==> src/rtl/consmax_lut_loader_pkg.sv <==
// Shared constants, FSM state encoding and FP entry layout for the ConSmax LUT loader.
package consmax_lut_loader_pkg;
    localparam int GBUS_DATA = 64;
    localparam int IDATA_BIT = 8;
    localparam int EXP_BIT   = 8;
    localparam int MAT_BIT   = 7;
    localparam int LUT_DATA  = EXP_BIT + MAT_BIT + 1;
    localparam int LUT_ADDR  = IDATA_BIT >> 1;
    localparam int LUT_DEPTH = 2 ** LUT_ADDR;

    // K entries per bus word; TOTAL entries span both LUT banks.
    localparam int K       = GBUS_DATA / LUT_DATA;
    localparam int TOTAL   = 2 * LUT_DEPTH;
    localparam int LANE_W  = (K > 1) ? $clog2(K) : 1;
    localparam int ENTRY_W = LUT_ADDR + 2;

    localparam logic [1:0] ST_IDLE  = 2'd0;
    localparam logic [1:0] ST_FETCH = 2'd1;
    localparam logic [1:0] ST_WRITE = 2'd2;
    localparam logic [1:0] ST_DONE  = 2'd3;

    typedef struct packed {
        logic               sign;
        logic [EXP_BIT-1:0] expo;
        logic [MAT_BIT-1:0] mant;
    } fp_entry_t;
endpackage

==> src/rtl/consmax_lut_unpack.sv <==
// Word buffer plus lane mux; a word being loaded this cycle bypasses to lane 0.
module consmax_lut_unpack
    import consmax_lut_loader_pkg::*;
(
    input  logic                 clk,
    input  logic                 rst_n,
    input  logic                 load,
    input  logic [GBUS_DATA-1:0] in_data,
    input  logic [LANE_W-1:0]    sel,
    output logic [LUT_DATA-1:0]  entry
);
    logic [GBUS_DATA-1:0] word_q, word_d;

    always_comb begin
        word_d = word_q;
        if (load) word_d = in_data;
    end

    always_ff @(posedge clk) begin
        if (!rst_n) word_q <= '0;
        else        word_q <= word_d;
    end

    always_comb begin
        entry = word_q[sel*LUT_DATA +: LUT_DATA];
        if (load) entry = in_data[LUT_DATA-1:0];
    end
endmodule

==> src/rtl/consmax_lut_loader.sv <==
// ConSmax LUT loader: fetches packed LUT words over valid/ready and streams single-entry
// writes across both banks. Define CONSMAX_LUT_CHECKSUM_EN to add the lut_checksum port.
module consmax_lut_loader
    import consmax_lut_loader_pkg::*;
(
    input  logic                 clk,
    input  logic                 rst_n,
    input  logic                 start,
    input  logic                 abort,
    input  logic [7:0]           cfg_shift_in,
    input  logic [GBUS_DATA-1:0] in_data,
    input  logic                 in_valid,
    output logic                 in_ready,
    output logic [LUT_ADDR:0]    lut_waddr,
    output logic                 lut_wen,
    output logic [LUT_DATA-1:0]  lut_wdata,
    output logic [7:0]           cfg_consmax_shift,
    output logic                 busy,
    output logic                 done
`ifdef CONSMAX_LUT_CHECKSUM_EN
    ,
    output logic [LUT_DATA-1:0]  lut_checksum
`endif
);
    logic [1:0]          state_q, state_d;
    logic [ENTRY_W-1:0]  entry_q, entry_d;
    logic [LANE_W-1:0]   lane_q, lane_d;
    logic                in_ready_q, in_ready_d;
    logic                lut_wen_q, lut_wen_d;
    logic [LUT_ADDR:0]   lut_waddr_q, lut_waddr_d;
    logic [LUT_DATA-1:0] lut_wdata_q, lut_wdata_d;
    logic [7:0]          shift_q, shift_d;
    logic                busy_q, busy_d;
    logic                done_q, done_d;
    logic                start_hit, abort_hit, accept, last_lane;
    logic [LUT_DATA-1:0] unpack_entry;
    fp_entry_t           lane_entry;

    assign start_hit  = (state_q == ST_IDLE) && start && !abort;
    assign abort_hit  = (state_q != ST_IDLE) && abort;
    assign accept     = (state_q == ST_FETCH) && in_valid && in_ready_q && !abort;
    assign last_lane  = (lane_q == LANE_W'(K - 1));
    assign lane_entry = fp_entry_t'(unpack_entry);

    consmax_lut_unpack u_unpack (
        .clk     (clk),
        .rst_n   (rst_n),
        .load    (accept),
        .in_data (in_data),
        .sel     (lane_d),
        .entry   (unpack_entry)
    );

    // Output registers are loaded from the next-state view, so each write is visible
    // in the same cycle the FSM sits in WRITE for it.
    always_comb begin
        state_d     = state_q;
        entry_d     = entry_q;
        lane_d      = lane_q;
        shift_d     = shift_q;
        lut_waddr_d = lut_waddr_q;
        lut_wdata_d = lut_wdata_q;
        case (state_q)
            ST_IDLE: begin
                if (start_hit) begin
                    state_d = ST_FETCH;
                    shift_d = cfg_shift_in;
                    entry_d = '0;
                    lane_d  = '0;
                end
            end
            ST_FETCH: begin
                if (accept) begin
                    state_d = ST_WRITE;
                    lane_d  = '0;
                end
            end
            ST_WRITE: begin
                entry_d = entry_q + ENTRY_W'(1);
                lane_d  = lane_q + LANE_W'(1);
                if (last_lane)
                    state_d = (entry_q == ENTRY_W'(TOTAL - 1)) ? ST_DONE : ST_FETCH;
            end
            ST_DONE:  state_d = ST_IDLE;
            default:  state_d = ST_IDLE;
        endcase
        if (abort_hit) begin
            state_d = ST_IDLE;
            entry_d = '0;
            lane_d  = '0;
        end
        if (state_d == ST_WRITE) begin
            lut_waddr_d = entry_d[LUT_ADDR:0];
            lut_wdata_d = lane_entry;
        end
        in_ready_d = (state_d == ST_FETCH);
        lut_wen_d  = (state_d == ST_WRITE);
        busy_d     = (state_d != ST_IDLE);
        done_d     = (state_d == ST_DONE);
    end

    always_ff @(posedge clk) begin
        if (!rst_n) begin
            state_q     <= ST_IDLE;
            entry_q     <= '0;
            lane_q      <= '0;
            in_ready_q  <= 1'b0;
            lut_wen_q   <= 1'b0;
            lut_waddr_q <= '0;
            lut_wdata_q <= '0;
            shift_q     <= '0;
            busy_q      <= 1'b0;
            done_q      <= 1'b0;
        end else begin
            state_q     <= state_d;
            entry_q     <= entry_d;
            lane_q      <= lane_d;
            in_ready_q  <= in_ready_d;
            lut_wen_q   <= lut_wen_d;
            lut_waddr_q <= lut_waddr_d;
            lut_wdata_q <= lut_wdata_d;
            shift_q     <= shift_d;
            busy_q      <= busy_d;
            done_q      <= done_d;
        end
    end

    assign in_ready          = in_ready_q;
    assign lut_wen           = lut_wen_q;
    assign lut_waddr         = lut_waddr_q;
    assign lut_wdata         = lut_wdata_q;
    assign cfg_consmax_shift = shift_q;
    assign busy              = busy_q;
    assign done              = done_q;

`ifdef CONSMAX_LUT_CHECKSUM_EN
    // Sums the writes already presented, so the total for the load lands with done.
    logic [LUT_DATA-1:0] checksum_q, checksum_d;

    always_comb begin
        checksum_d = checksum_q;
        if (lut_wen_q)             checksum_d = checksum_q + lut_wdata_q;
        if (start_hit || abort_hit) checksum_d = '0;
    end

    always_ff @(posedge clk) begin
        if (!rst_n) checksum_q <= '0;
        else        checksum_q <= checksum_d;
    end

    assign lut_checksum = checksum_q;
`endif
endmodule

==> config.mk <==
export PLATFORM = ihp-sg13g2
export DESIGN_NAME = consmax_lut_loader
export DESIGN_NICKNAME = d
export VERILOG_FILES = /design/src/rtl/consmax_lut_loader_pkg.sv /design/src/rtl/consmax_lut_unpack.sv /design/src/rtl/consmax_lut_loader.sv
export SDC_FILE = /design/constraint.sdc
export NUM_CORES = 1
export LEC_CHECK = 0
export BUFFER_PORTS_ARGS = -buffer_cell sg13g2_buf_4
export CAP_MARGIN = 10
export CORE_MARGIN = 22
export CORE_UTILIZATION = 59
export DETAILED_ROUTE_END_ITERATION = 10
export PLACE_DENSITY = 0.95
export SYNTH_ARGS = -nofsm -noshare
export SYNTH_HDL_FRONTEND = slang
export SYNTH_SLANG_ARGS = --single-unit
==> constraint.sdc <==
create_clock -name clk -period 2.8 [get_ports clk]
set_input_delay 0.28 -clock clk [delete_from_list [all_inputs] [get_ports clk]]
set_output_delay 0.28 -clock clk [all_outputs]
set_load 0.005 [all_outputs]
# Yosys cells after proc, flatten, opt, wreduce, memory -nomap -nowiden
# Cells that the tools add are included.
dict set report word_totals {
  regBits 107
  latchBits 0
  mem_bits_rw 0
  romBits 0
  in_bits 77
  out_inout_bits 33
  word_cells 53
  mem_count 0
}
dict set report classes {
  n_addsub 2
  multipliers 0
  div 0
  n_lt_le_gt_ge 0
  eq_ne 9
  shift 1
  muxes 14
  bitwise 1
  n_reduce_logical 14
}
# op count
set op_table {}
lappend op_table {{$shiftx A64 B7 Y16} 1}
lappend op_table {{$mux W16} 1}
lappend op_table {{$mux W2} 8}
lappend op_table {{$pmux W6 S2} 1}
lappend op_table {{$eq A2 B2 Y1 const B} 5}
lappend op_table {{$pmux W2 S4} 1}
lappend op_table {{$add A6 B1 Y6 const B} 1}
lappend op_table {{$eq A6 B5 Y1 const B} 1}
lappend op_table {{$logic_and A1 B1 Y1} 6}
lappend op_table {{$mux W6} 1}
lappend op_table {{$pmux W2 S3} 1}
lappend op_table {{$reduce_bool A2 Y1} 3}
lappend op_table {{$mux W5} 1}
lappend op_table {{$eq A2 B1 Y1 const B} 2}
lappend op_table {{$reduce_and A2 Y1} 2}
lappend op_table {{$add A2 B1 Y2 const B} 1}
lappend op_table {{$logic_not A2 Y1} 1}
lappend op_table {{$ne A2 B2 Y1 const B} 1}
lappend op_table {{$reduce_or A2 Y1} 1}
lappend op_table {{$logic_not A1 Y1} 1}
lappend op_table {{$not A1 Y1} 1}

# Longest topological paths before layout
# Gate-level depths: netlist of the first run.
dict set report logic_depth {
  word_depth 9
  depth_mapped 9
  ltp_nobuf 5
}

# Modules after synthesis
# Synthesis of the first run repeated with hierarchy kept, for this count alone.
dict set report hier_totals {
  cells_unflattened 544
  hier_area_um2 9815.2
}
# mod n_inst cells_each area_per_inst_um2 seq_area_each_um2
set modules_own_cells {}
lappend modules_own_cells {consmax_lut_unpack 1 350 6037.7 3135.3}
lappend modules_own_cells {consmax_lut_loader 1 194 3777.5 2106.5}

# Worst setup path after synthesis of the first run
# OpenSTA, ideal clock, no wires.
dict set report synth_timing {
  kind {input port to flip-flop}
  startpoint {input port abort}
  endpoint {register lut_wdata_q[10] (netlist: lut_wdata[10])}
  setup_ns 0.134
  t_arrival_ns 1.085
  required_time_ns 2.666
  setup_slack_ns 1.581
  path_stages 8
  path_buffers 3
  path_cell_list {buf_8 -> nand2b_1 -> a22oi_1 -> o21ai_1 -> buf_4 -> buf_16 -> mux2_1 -> nor4_2}
}
dict set report synth_between {
  elab_chain_len 7
  elab_cells_between_ends 15
  classes_between {eq/ne (1); shift (1); mux (9); reduce/logical (4)}
}
# element line_no
set synth_lines {}
lappend synth_lines {{start: declaration} consmax_lut_loader.sv:9} ;# input logic abort,
lappend synth_lines {{$logic_not A1 Y1} {consmax_lut_loader.sv:39, consmax_lut_loader.sv:41}}
lappend synth_lines {{$logic_and A1 B1 Y1, on equally long branches} {consmax_lut_loader.sv:41, consmax_lut_loader.sv:39}}
lappend synth_lines {{$mux W2, on equally long branches} {consmax_lut_loader.sv:73, consmax_lut_loader.sv:65}}
lappend synth_lines {{$pmux W2 S3} consmax_lut_loader.sv:63} ;# case (state_q)
lappend synth_lines {{$mux W2} consmax_lut_loader.sv:87} ;# if (abort_hit) begin
lappend synth_lines {{$shiftx A64 B7 Y16} consmax_lut_unpack.sv:25} ;# entry = word_q[sel*LUT_DATA +: LUT_DATA];
lappend synth_lines {{$mux W16} consmax_lut_unpack.sv:26} ;# if (load) entry = in_data[LUT_DATA-1:0];
lappend synth_lines {{end signal: assignment} consmax_lut_loader.sv:121} ;# lut_wdata_q <= lut_wdata_d;
lappend synth_lines {{end: declaration} consmax_lut_loader.sv:31} ;# logic [LUT_DATA-1:0] lut_wdata_q, lut_wdata_d;
# Parallel ways exist; a longest one is shown, timed or not.
# A chain may end at the register's enable or synchronous reset.

# Final worst setup path of the first run
dict set report layout_timing {
  startpoint {register state_q[1]}
  endpoint {register lut_wdata_q[5] (netlist: lut_wdata[5])}
}
dict set report layout_between {
  elab_chain_len 9
  elab_cells_between_ends 23
  classes_between {eq/ne (4); shift (1); mux (10); reduce/logical (8)}
}
# element line_no
set layout_lines {}
lappend layout_lines {{start: declaration} consmax_lut_loader.sv:25} ;# logic [1:0] state_q, state_d;
lappend layout_lines {{start signal: assignment} consmax_lut_loader.sv:115} ;# state_q <= state_d;
lappend layout_lines {{$eq A2 B1 Y1} {consmax_lut_loader.sv:41, consmax_lut_loader.sv:63}}
lappend layout_lines {{$logic_and A1 B1 Y1 (3 in series)} consmax_lut_loader.sv:41} ;# assign accept = (state_q == ST_FETCH) && in_valid && in_ready_q && !abort;
lappend layout_lines {{$mux W2} consmax_lut_loader.sv:73} ;# if (accept) begin
lappend layout_lines {{$pmux W2 S3} consmax_lut_loader.sv:63}
lappend layout_lines {{$mux W2} consmax_lut_loader.sv:87}
lappend layout_lines {{$shiftx A64 B7 Y16} consmax_lut_unpack.sv:25}
lappend layout_lines {{$mux W16} consmax_lut_unpack.sv:26}
# Parallel ways exist; a longest one is shown, timed or not.

==> results of run 1 <==
## synth_stat cells, types with 5 or more instances
cell	number
nor4_2	10
nand2_1	35
buf_2	9
buf_1	16
dfrbpq_1	91
mux2_1	66
nor3_1	5
and2_1	72
nor2_1	56
nor2b_1	24
inv_1	9
a21oi_1	15
nor4_1	6
nand3_1	28
nand2b_1	8
o21ai_1	22
buf_4	9
## power by group
part	internal [mW]	switching [mW]	total (mW)
clock network	0.436	0.324	0.760
logic	0.0875	0.0782	0.166
registers	1.77	0.00638	1.78
## registers in the layout, summed over array words and instances (netlist names), 2 cells and up
register,cells
lane_q,2
state_q,2
lut_waddr,5
entry_q,6
u_unpack.word_q,48
cfg_consmax_shift,8
lut_wdata,16
## area by class of cell
| type | instances | area (µm²) |
|---|---|---|
| clock buffer | 17 | 392 |
| tie | 91 | 660 |
| inverter | 9 | 49.0 |
| fill | 604 | 3470 |
| clock inverter | 5 | 27.2 |
| timing repair buffer | 151 | 1890 |
| multi-input combinational | 368 | 3980 |
| sequential | 91 | 4460 |
## logic make-up (layout without fill, tap and decap cells)
group,after synthesis,count (layout),synth area share
AND/OR/NAND/NOR,256,256,0.258
flip-flops,91,91,0.492
multiplexers,66,66,0.132
buffers and inverters,50,182,0.0671
AO/OA/AOI/OAI,45,45,0.0481
other,1,91,0.000802
XOR/XNOR,1,1,0.00160
## worst max-delay path, cell delays in order, from the launching register on
cell and delay [ns]:
dfrbpq_1 0.27, nor2b_1 0.27, buf_1 0.22, a22oi_1 0.11
o21ai_1 0.20, buf_1 0.28, mux2_1 0.21, nor4_1 0.22
## stage by stage
stage	total power, mW	instance area (µm²)	std cells
floorplan	1.88	9710	600
global placement	1.95	11000	710
detailed placement	1.96	11000	710
CTS	2.71	11500	732
global route	2.78	11500	732
finish	2.71	11500	732
## routing by layer
metal	global-route usage	wire, µm
Metal2	0.267	10900
Metal3	0.121	7040
Metal4	0.00401	1120
Metal5	0	1
## worst max path at each step
| stage | slack [ns] | to |
|---|---|---|
| 2_1_floorplan | 1.58 | lut_wdata[10]$_SDFFE_PN0P_ |
| 3_3_place_gp | 0.99 | lut_wdata[4]$_SDFFE_PN0P_ |
| 3_5_place_dp | 0.87 | lut_wdata[5]$_SDFFE_PN0P_ |
| 4_1_cts | 0.88 | lut_wdata[5]$_SDFFE_PN0P_ |
| 5_1_grt | 0.75 | lut_wdata[5]$_SDFFE_PN0P_ |
| 6_report | 0.84 | lut_wdata[5]$_SDFFE_PN0P_ |
==> summary.txt, run 1 <==
Outcome
  • Status: finished with violations
  • Failing checks: fanout limit

Floorplanning
  • Horiz. Die Dim: 168 µm
  • I/O pins: 110
  • Core Footprint: between 0.01 and 0.015 mm²
  • Die height: 168 µm
  • Die area: 0.0282 mm²
  • Tap cells: 0
  • Initial Utilization: 0.607
  • Core Rows: 32

Drt
  • Routed vias: just over 4k
  • Starting DRT DRC Count: 343
  • Drt drc: 0
  • ANT nets after route: 0
  • DRT Pass-1 Iters: 4
  • Wire per inst: between 20 and 30 µm
  • Final WL: 19.1 mm
  • Via density: 5.64

Clock tree
  • Post-cts sizing count: 0
  • H-tree Lvls: 4
  • CTS tree: built
  • Root buffer cell: buf_4
  • Clock Latency Late Sink: 0.34 ns
  • CTS buffer count: 17
  • Post-CTS Hold Buffers: 0
  • Maximum root-to-sink buffer count: 2
  • Clock transition at the registers of the reported paths: 0.04 ns
  • Post-CTS Setup Repair Bufs: 0
  • Clock sink count: 91

Yosys
  • Post-synthesis sequential area ratio: 0.492
  • Synth top area cells: dfrbpq_1 49%, mux2_1 13%, and2_1 7.2%, nor2_1 4.5%, nand2_1 2.8%
  • Mapped Area: between 0.009 and 0.01 mm²
  • Cell variety after synth: 34
  • Synthesized flop and latch total: 91
  • Mapped Cells: 510
  • Top_reg_cell synth: dfrbpq_1
  • Yosys top cell area share: 0.492
  • Synth warn: 1
  • Mapped Avg Cell Area: approximately 18 µm²
  • Area leader, netlist: dfrbpq_1

Timing
  • Pins over their fanout limit: 1
  • Final TNS setup: 0 ns
  • Slew @ Worst Pin: between 0.4 and 0.5 ns
  • Crit path time final: 1.96 ns
  • Endpoints failing setup: 0
  • Setup Skew: 0.00490 ns
  • Fin crit share: 0.700
  • Slew Limit Fails: 0
  • Setup ws final: between 0.8 and 0.9 ns
  • WHS: 0.124 ns
  • RSZ-0062 raised after global routing: no
  • Max Clk Rate: 0.510 GHz
  • Max transition margin: 0.821
  • Final Hold Viols: 0

Critical path
  • CP required: approximately 3.0 ns
  • Worst path arrival time: 2.12 ns
  • FF-to-FF End: lut_wdata[5]$_SDFFE_PN0P_
  • Crit Path Max Fanout: 8
  • Critical path class: flop to flop
  • CP startpoint: state_q[1]$_SDFF_PN0_
  • Crit. End Element: flop
  • Worst reg2reg setup slack: 0.84 ns
  • Reg2reg start: state_q[1]$_SDFF_PN0_
  • Startpoint types: flop
  • Register-to-Register Path Depth: 7

Global routing
  • Largest net degree at the start of global routing: 17
  • All-Layer GR Usage: 0.0934
  • GRT overflow: 0
  • Initial antenna violation count: 0
  • First-pass GRT wire length: ~30 mm
  • Number of global-route vias before repair: 4122

Power and ir drop
  • Lkg Pwr: 304 nW
  • IR drop worst, VDD: 4510 µV
  • Power per Cell Area: 236 mW/mm²

Worst hold path
  • Hold path depth: 2
  • Worst Hold End: u_unpack.word_q[46]$_SDFFE_PN0P_
  • Hold wc startpoint: rst_n
  • Class of the most critical hold timing path: input pin to flop

Placed design
  • Port bufs: 109
  • Detail Placement HPWL: 15.4 mm
  • Setup WS pre-CTS: just under 0.9 ns
  • GP Congestion: 0.551

Job
  • Max-cap check violation count: 0

Layout
  • Commonest non-fill, non-tap cell in the layout: buf_4
  • Ant. Diodes: 0
  • Core Util, Final: 0.768
  • Fraction of layout cells with a size suffix above 1: 0.194
  • Most frequent cells in the layout: 110 x buf_4, 91 x dfrbpq_1, 91 x tiehi, 72 x and2_1, 66 x mux2_1
  • Nets: 806
  • Area growth from synthesis to layout: 26.5%
(Power assumes the default switching activity.)
==> inputs of run 2 (changes only) <==
- CORE_UTILIZATION: 59 -> 55
- PLACE_DENSITY: 0.95 -> 0.94
- clock period: 2.8 -> 2.05 ns (I/O delays scaled with it)
==> summary.txt, run 2 (synthesis gave the netlist of run 1 again) <==
Outcome
  • Status: finished with violations (unchanged)
  • Failing checks: fanout limit (unchanged)

Layout
  • Area growth from synthesis to layout: 27.0% (was 26.5%)
  • Fraction of layout cells with a size suffix above 1: 0.197 (was 0.194)
  • Nets: 811 (was 806)
  • Sequential cell area: 0.00446 mm² (unchanged)
  • Commonest non-fill, non-tap cell in the layout: buf_4 (unchanged)
  • Ant. Diodes: 0 (unchanged)
  • Area of the multi-input gates: 0.00398 mm² (unchanged)
  • Most frequent cells in the layout: 110 x buf_4, 91 x dfrbpq_1, 91 x tiehi, 72 x and2_1, 66 x mux2_1 (unchanged)
  • Fillers: 706 (was 604)
  • Most flops, register: u_unpack.word_q (unchanged)
  • Number of flip-flops in the largest register: 48 (unchanged)

Placed design
  • Port bufs: 109 (unchanged)
  • GP Congestion: 0.544 (was 0.551)
  • Detail Placement HPWL: 16.0 mm (was 15.4 mm)

Timing
  • Crit path time final: 1.66 ns (was 1.96 ns)
  • Final TNS setup: 0 ns (unchanged)
  • RSZ-0062 raised after global routing: no (unchanged)
  • Fin crit share: 0.810 (was 0.700)
  • Endpoints failing setup: 0 (unchanged)
  • Max Clk Rate: 0.602 GHz (was 0.510 GHz)
  • Setup Skew: 0.00644 ns (was 0.00490 ns)
  • Slew @ Worst Pin: 0.455 ns (was 0.449 ns)
  • Slew Limit Fails: 0 (unchanged)
  • Pins over their fanout limit: 1 (unchanged)
  • Max transition margin: 0.819 (was 0.821)
  • Final Hold Viols: 0 (unchanged)

Floorplanning
  • Core Rows: 33 (was 32)
  • Die area: 0.0297 mm² (was 0.0282 mm²)
  • Core Footprint: 0.0160 mm² (was 0.0149 mm²)
  • Horiz. Die Dim: 172 µm (was 168 µm)
  • Tap cells: 0 (unchanged)
  • Die height: 172 µm (was 168 µm)
  • Initial Utilization: 0.566 (was 0.607)
  • I/O pins: 110 (unchanged)

Power and ir drop
  • Power per Cell Area: 321 mW/mm² (was 236 mW/mm²)
  • Power consumption: 3.69 mW (was 2.71 mW)
  • Lkg Pwr: 368 nW (was 304 nW)
  • IR drop worst, VDD: 6090 µV (was 4510 µV)

Critical path
  • Startpoint types: flop (unchanged)
  • Setup crit end: lut_wdata[1]$_SDFFE_PN0P_ (was lut_wdata[5]$_SDFFE_PN0P_)
  • Crit Path Max Fanout: 8 (unchanged)
  • Worst reg2reg setup slack: 0.39 ns (was 0.84 ns)
  • Delay-heaviest family, CP: simple AND/OR/NAND/NOR gates (was buffers and inverters)
  • Crit. End Element: flop (unchanged)
  • CP startpoint: state_q[1]$_SDFF_PN0_ (unchanged)
  • Worst Path Buf+Inv: 2 (unchanged)
  • CP Cell Sequence: nor2b_1 -> buf_1 -> nand2_1 -> nand4_1 -> buf_1 -> and2_1 -> nor4_1 (was nor2b_1 -> buf_1 -> a22oi_1 -> o21ai_1 -> buf_1 -> mux2_1 -> nor4_1)
  • FF-to-FF End: lut_wdata[1]$_SDFFE_PN0P_ (was lut_wdata[5]$_SDFFE_PN0P_)
  • Worst path arrival time: 1.84 ns (was 2.12 ns)
  • Register-to-Register Path Depth: 7 (unchanged)
  • Crit path depth: 7 (unchanged)
  • Critical Path Max Stage Delay: 0.40 ns (was 0.28 ns)
  • Reg2reg start: state_q[1]$_SDFF_PN0_ (unchanged)
  • CP required: 2.23 ns (was 2.96 ns)
  • Crit-path slowest cell: nand4_1 (was buf_1)
  • Critical path class: flop to flop (unchanged)
  • CP most frequent cell: buf_1 (unchanged)

Clock tree
  • Maximum root-to-sink buffer count: 2 (unchanged)
  • Root buffer cell: buf_4 (unchanged)
  • CTS buffer count: 17 (unchanged)
  • Post-CTS Hold Buffers: 0 (unchanged)
  • Post-CTS Setup Repair Bufs: 0 (unchanged)
  • Clock sink count: 91 (unchanged)
  • CTS tree: built (unchanged)
  • H-tree Lvls: 4 (unchanged)
  • Post-cts sizing count: 0 (unchanged)
  • Clock transition at the registers of the reported paths: 0.04 ns (about the same)
  • Clock Latency Late Sink: 0.34 ns (about the same)

Drt
  • Via density: 5.64 (about the same)
  • Drt drc: 0 (unchanged)
  • Metal2 WL: 10.8 mm (was 10.9 mm)
  • WL Metal3: 7.25 mm (was 7.04 mm)
  • Wire per inst: 26.2 µm (was 26.1 µm)
  • Final WL: 19.3 mm (was 19.1 mm)
  • Starting DRT DRC Count: 307 (was 343)
  • Metal4 wire len: 1.30 mm (was 1.12 mm)
  • ANT nets after route: 0 (unchanged)
  • Routed vias: 4159 (was 4126)
  • DRT Pass-1 Iters: 4 (unchanged)

Global routing
  • Number of global-route vias before repair: 4253 (was 4122)
  • Largest net degree at the start of global routing: 17 (unchanged)
  • Initial antenna violation count: 0 (unchanged)
  • All-Layer GR Usage: 0.0906 (was 0.0934)
  • GRT overflow: 0 (unchanged)
  • First-pass GRT wire length: 29.5 mm (was 29.6 mm)

Worst hold path
  • Class of the most critical hold timing path: input pin to flop (unchanged)

Job
  • Max-cap check violation count: 0 (unchanged)
run 2: worst min path at each step:
stage / startpoint / end / cells after the start
after floorplan: lut_waddr[4]$_SDFFE_PN0P_ / lut_waddr[4]$_SDFFE_PN0P_ / 2
after global placement: lut_waddr[4]$_SDFFE_PN0P_ / lut_waddr[4]$_SDFFE_PN0P_ / 2
after detailed placement: lut_waddr[1]$_SDFFE_PN0P_ / lut_waddr[1]$_SDFFE_PN0P_ / 2
after CTS: cfg_shift_in[5] / cfg_consmax_shift[5]$_SDFFE_PN0P_ / 3
after global routing: cfg_shift_in[5] / cfg_consmax_shift[5]$_SDFFE_PN0P_ / 3
final: cfg_shift_in[5] / cfg_consmax_shift[5]$_SDFFE_PN0P_ / 3
run 2: stage by stage:
step                hold slack (ns)   util  instance area (µm²)  setup slack [ns]  instances
floorplan                     0.274      -                 9710             0.874        600
global placement              0.288  0.693                11100             0.531        715
detailed placement            0.296  0.693                11100             0.349        715
CTS                          0.0304  0.719                11500             0.431        737
global route                 0.0210  0.719                11500             0.303        737
finish                       0.0445  0.719                11500             0.390        737
run 2: final cells by class:
class | count | area share
flip-flops and latches | 91 | 0.388
multi-input cells | 368 | 0.346
repair buffers | 156 | 0.168
tie cells | 91 | 0.0575
clock buffers | 17 | 0.0341
inverters | 9 | 0.00426
clock inverters | 5 | 0.00237
run 2: report_power, final:
part / internal [mW] / switching [mW] / total [mW]
Combinational: 0.120 / 0.108 / 0.228
Clock: 0.596 / 0.437 / 1.03
Sequential: 2.42 / 0.00850 / 2.43
run 2: per-layer routing:
metal,global-route usage,share of wire
Metal5,0,0.0018
Metal4,0.00862,0.067
Metal3,0.120,0.38
Metal2,0.250,0.56
run 2: worst reg2reg max path: cells and delay by family, from the launching register on:
family | cells | stage delay (ns)
buffers and inverters | 2 | 0.41
flip-flops | 1 | 0.24
AND/OR/NAND/NOR | 5 | 0.87
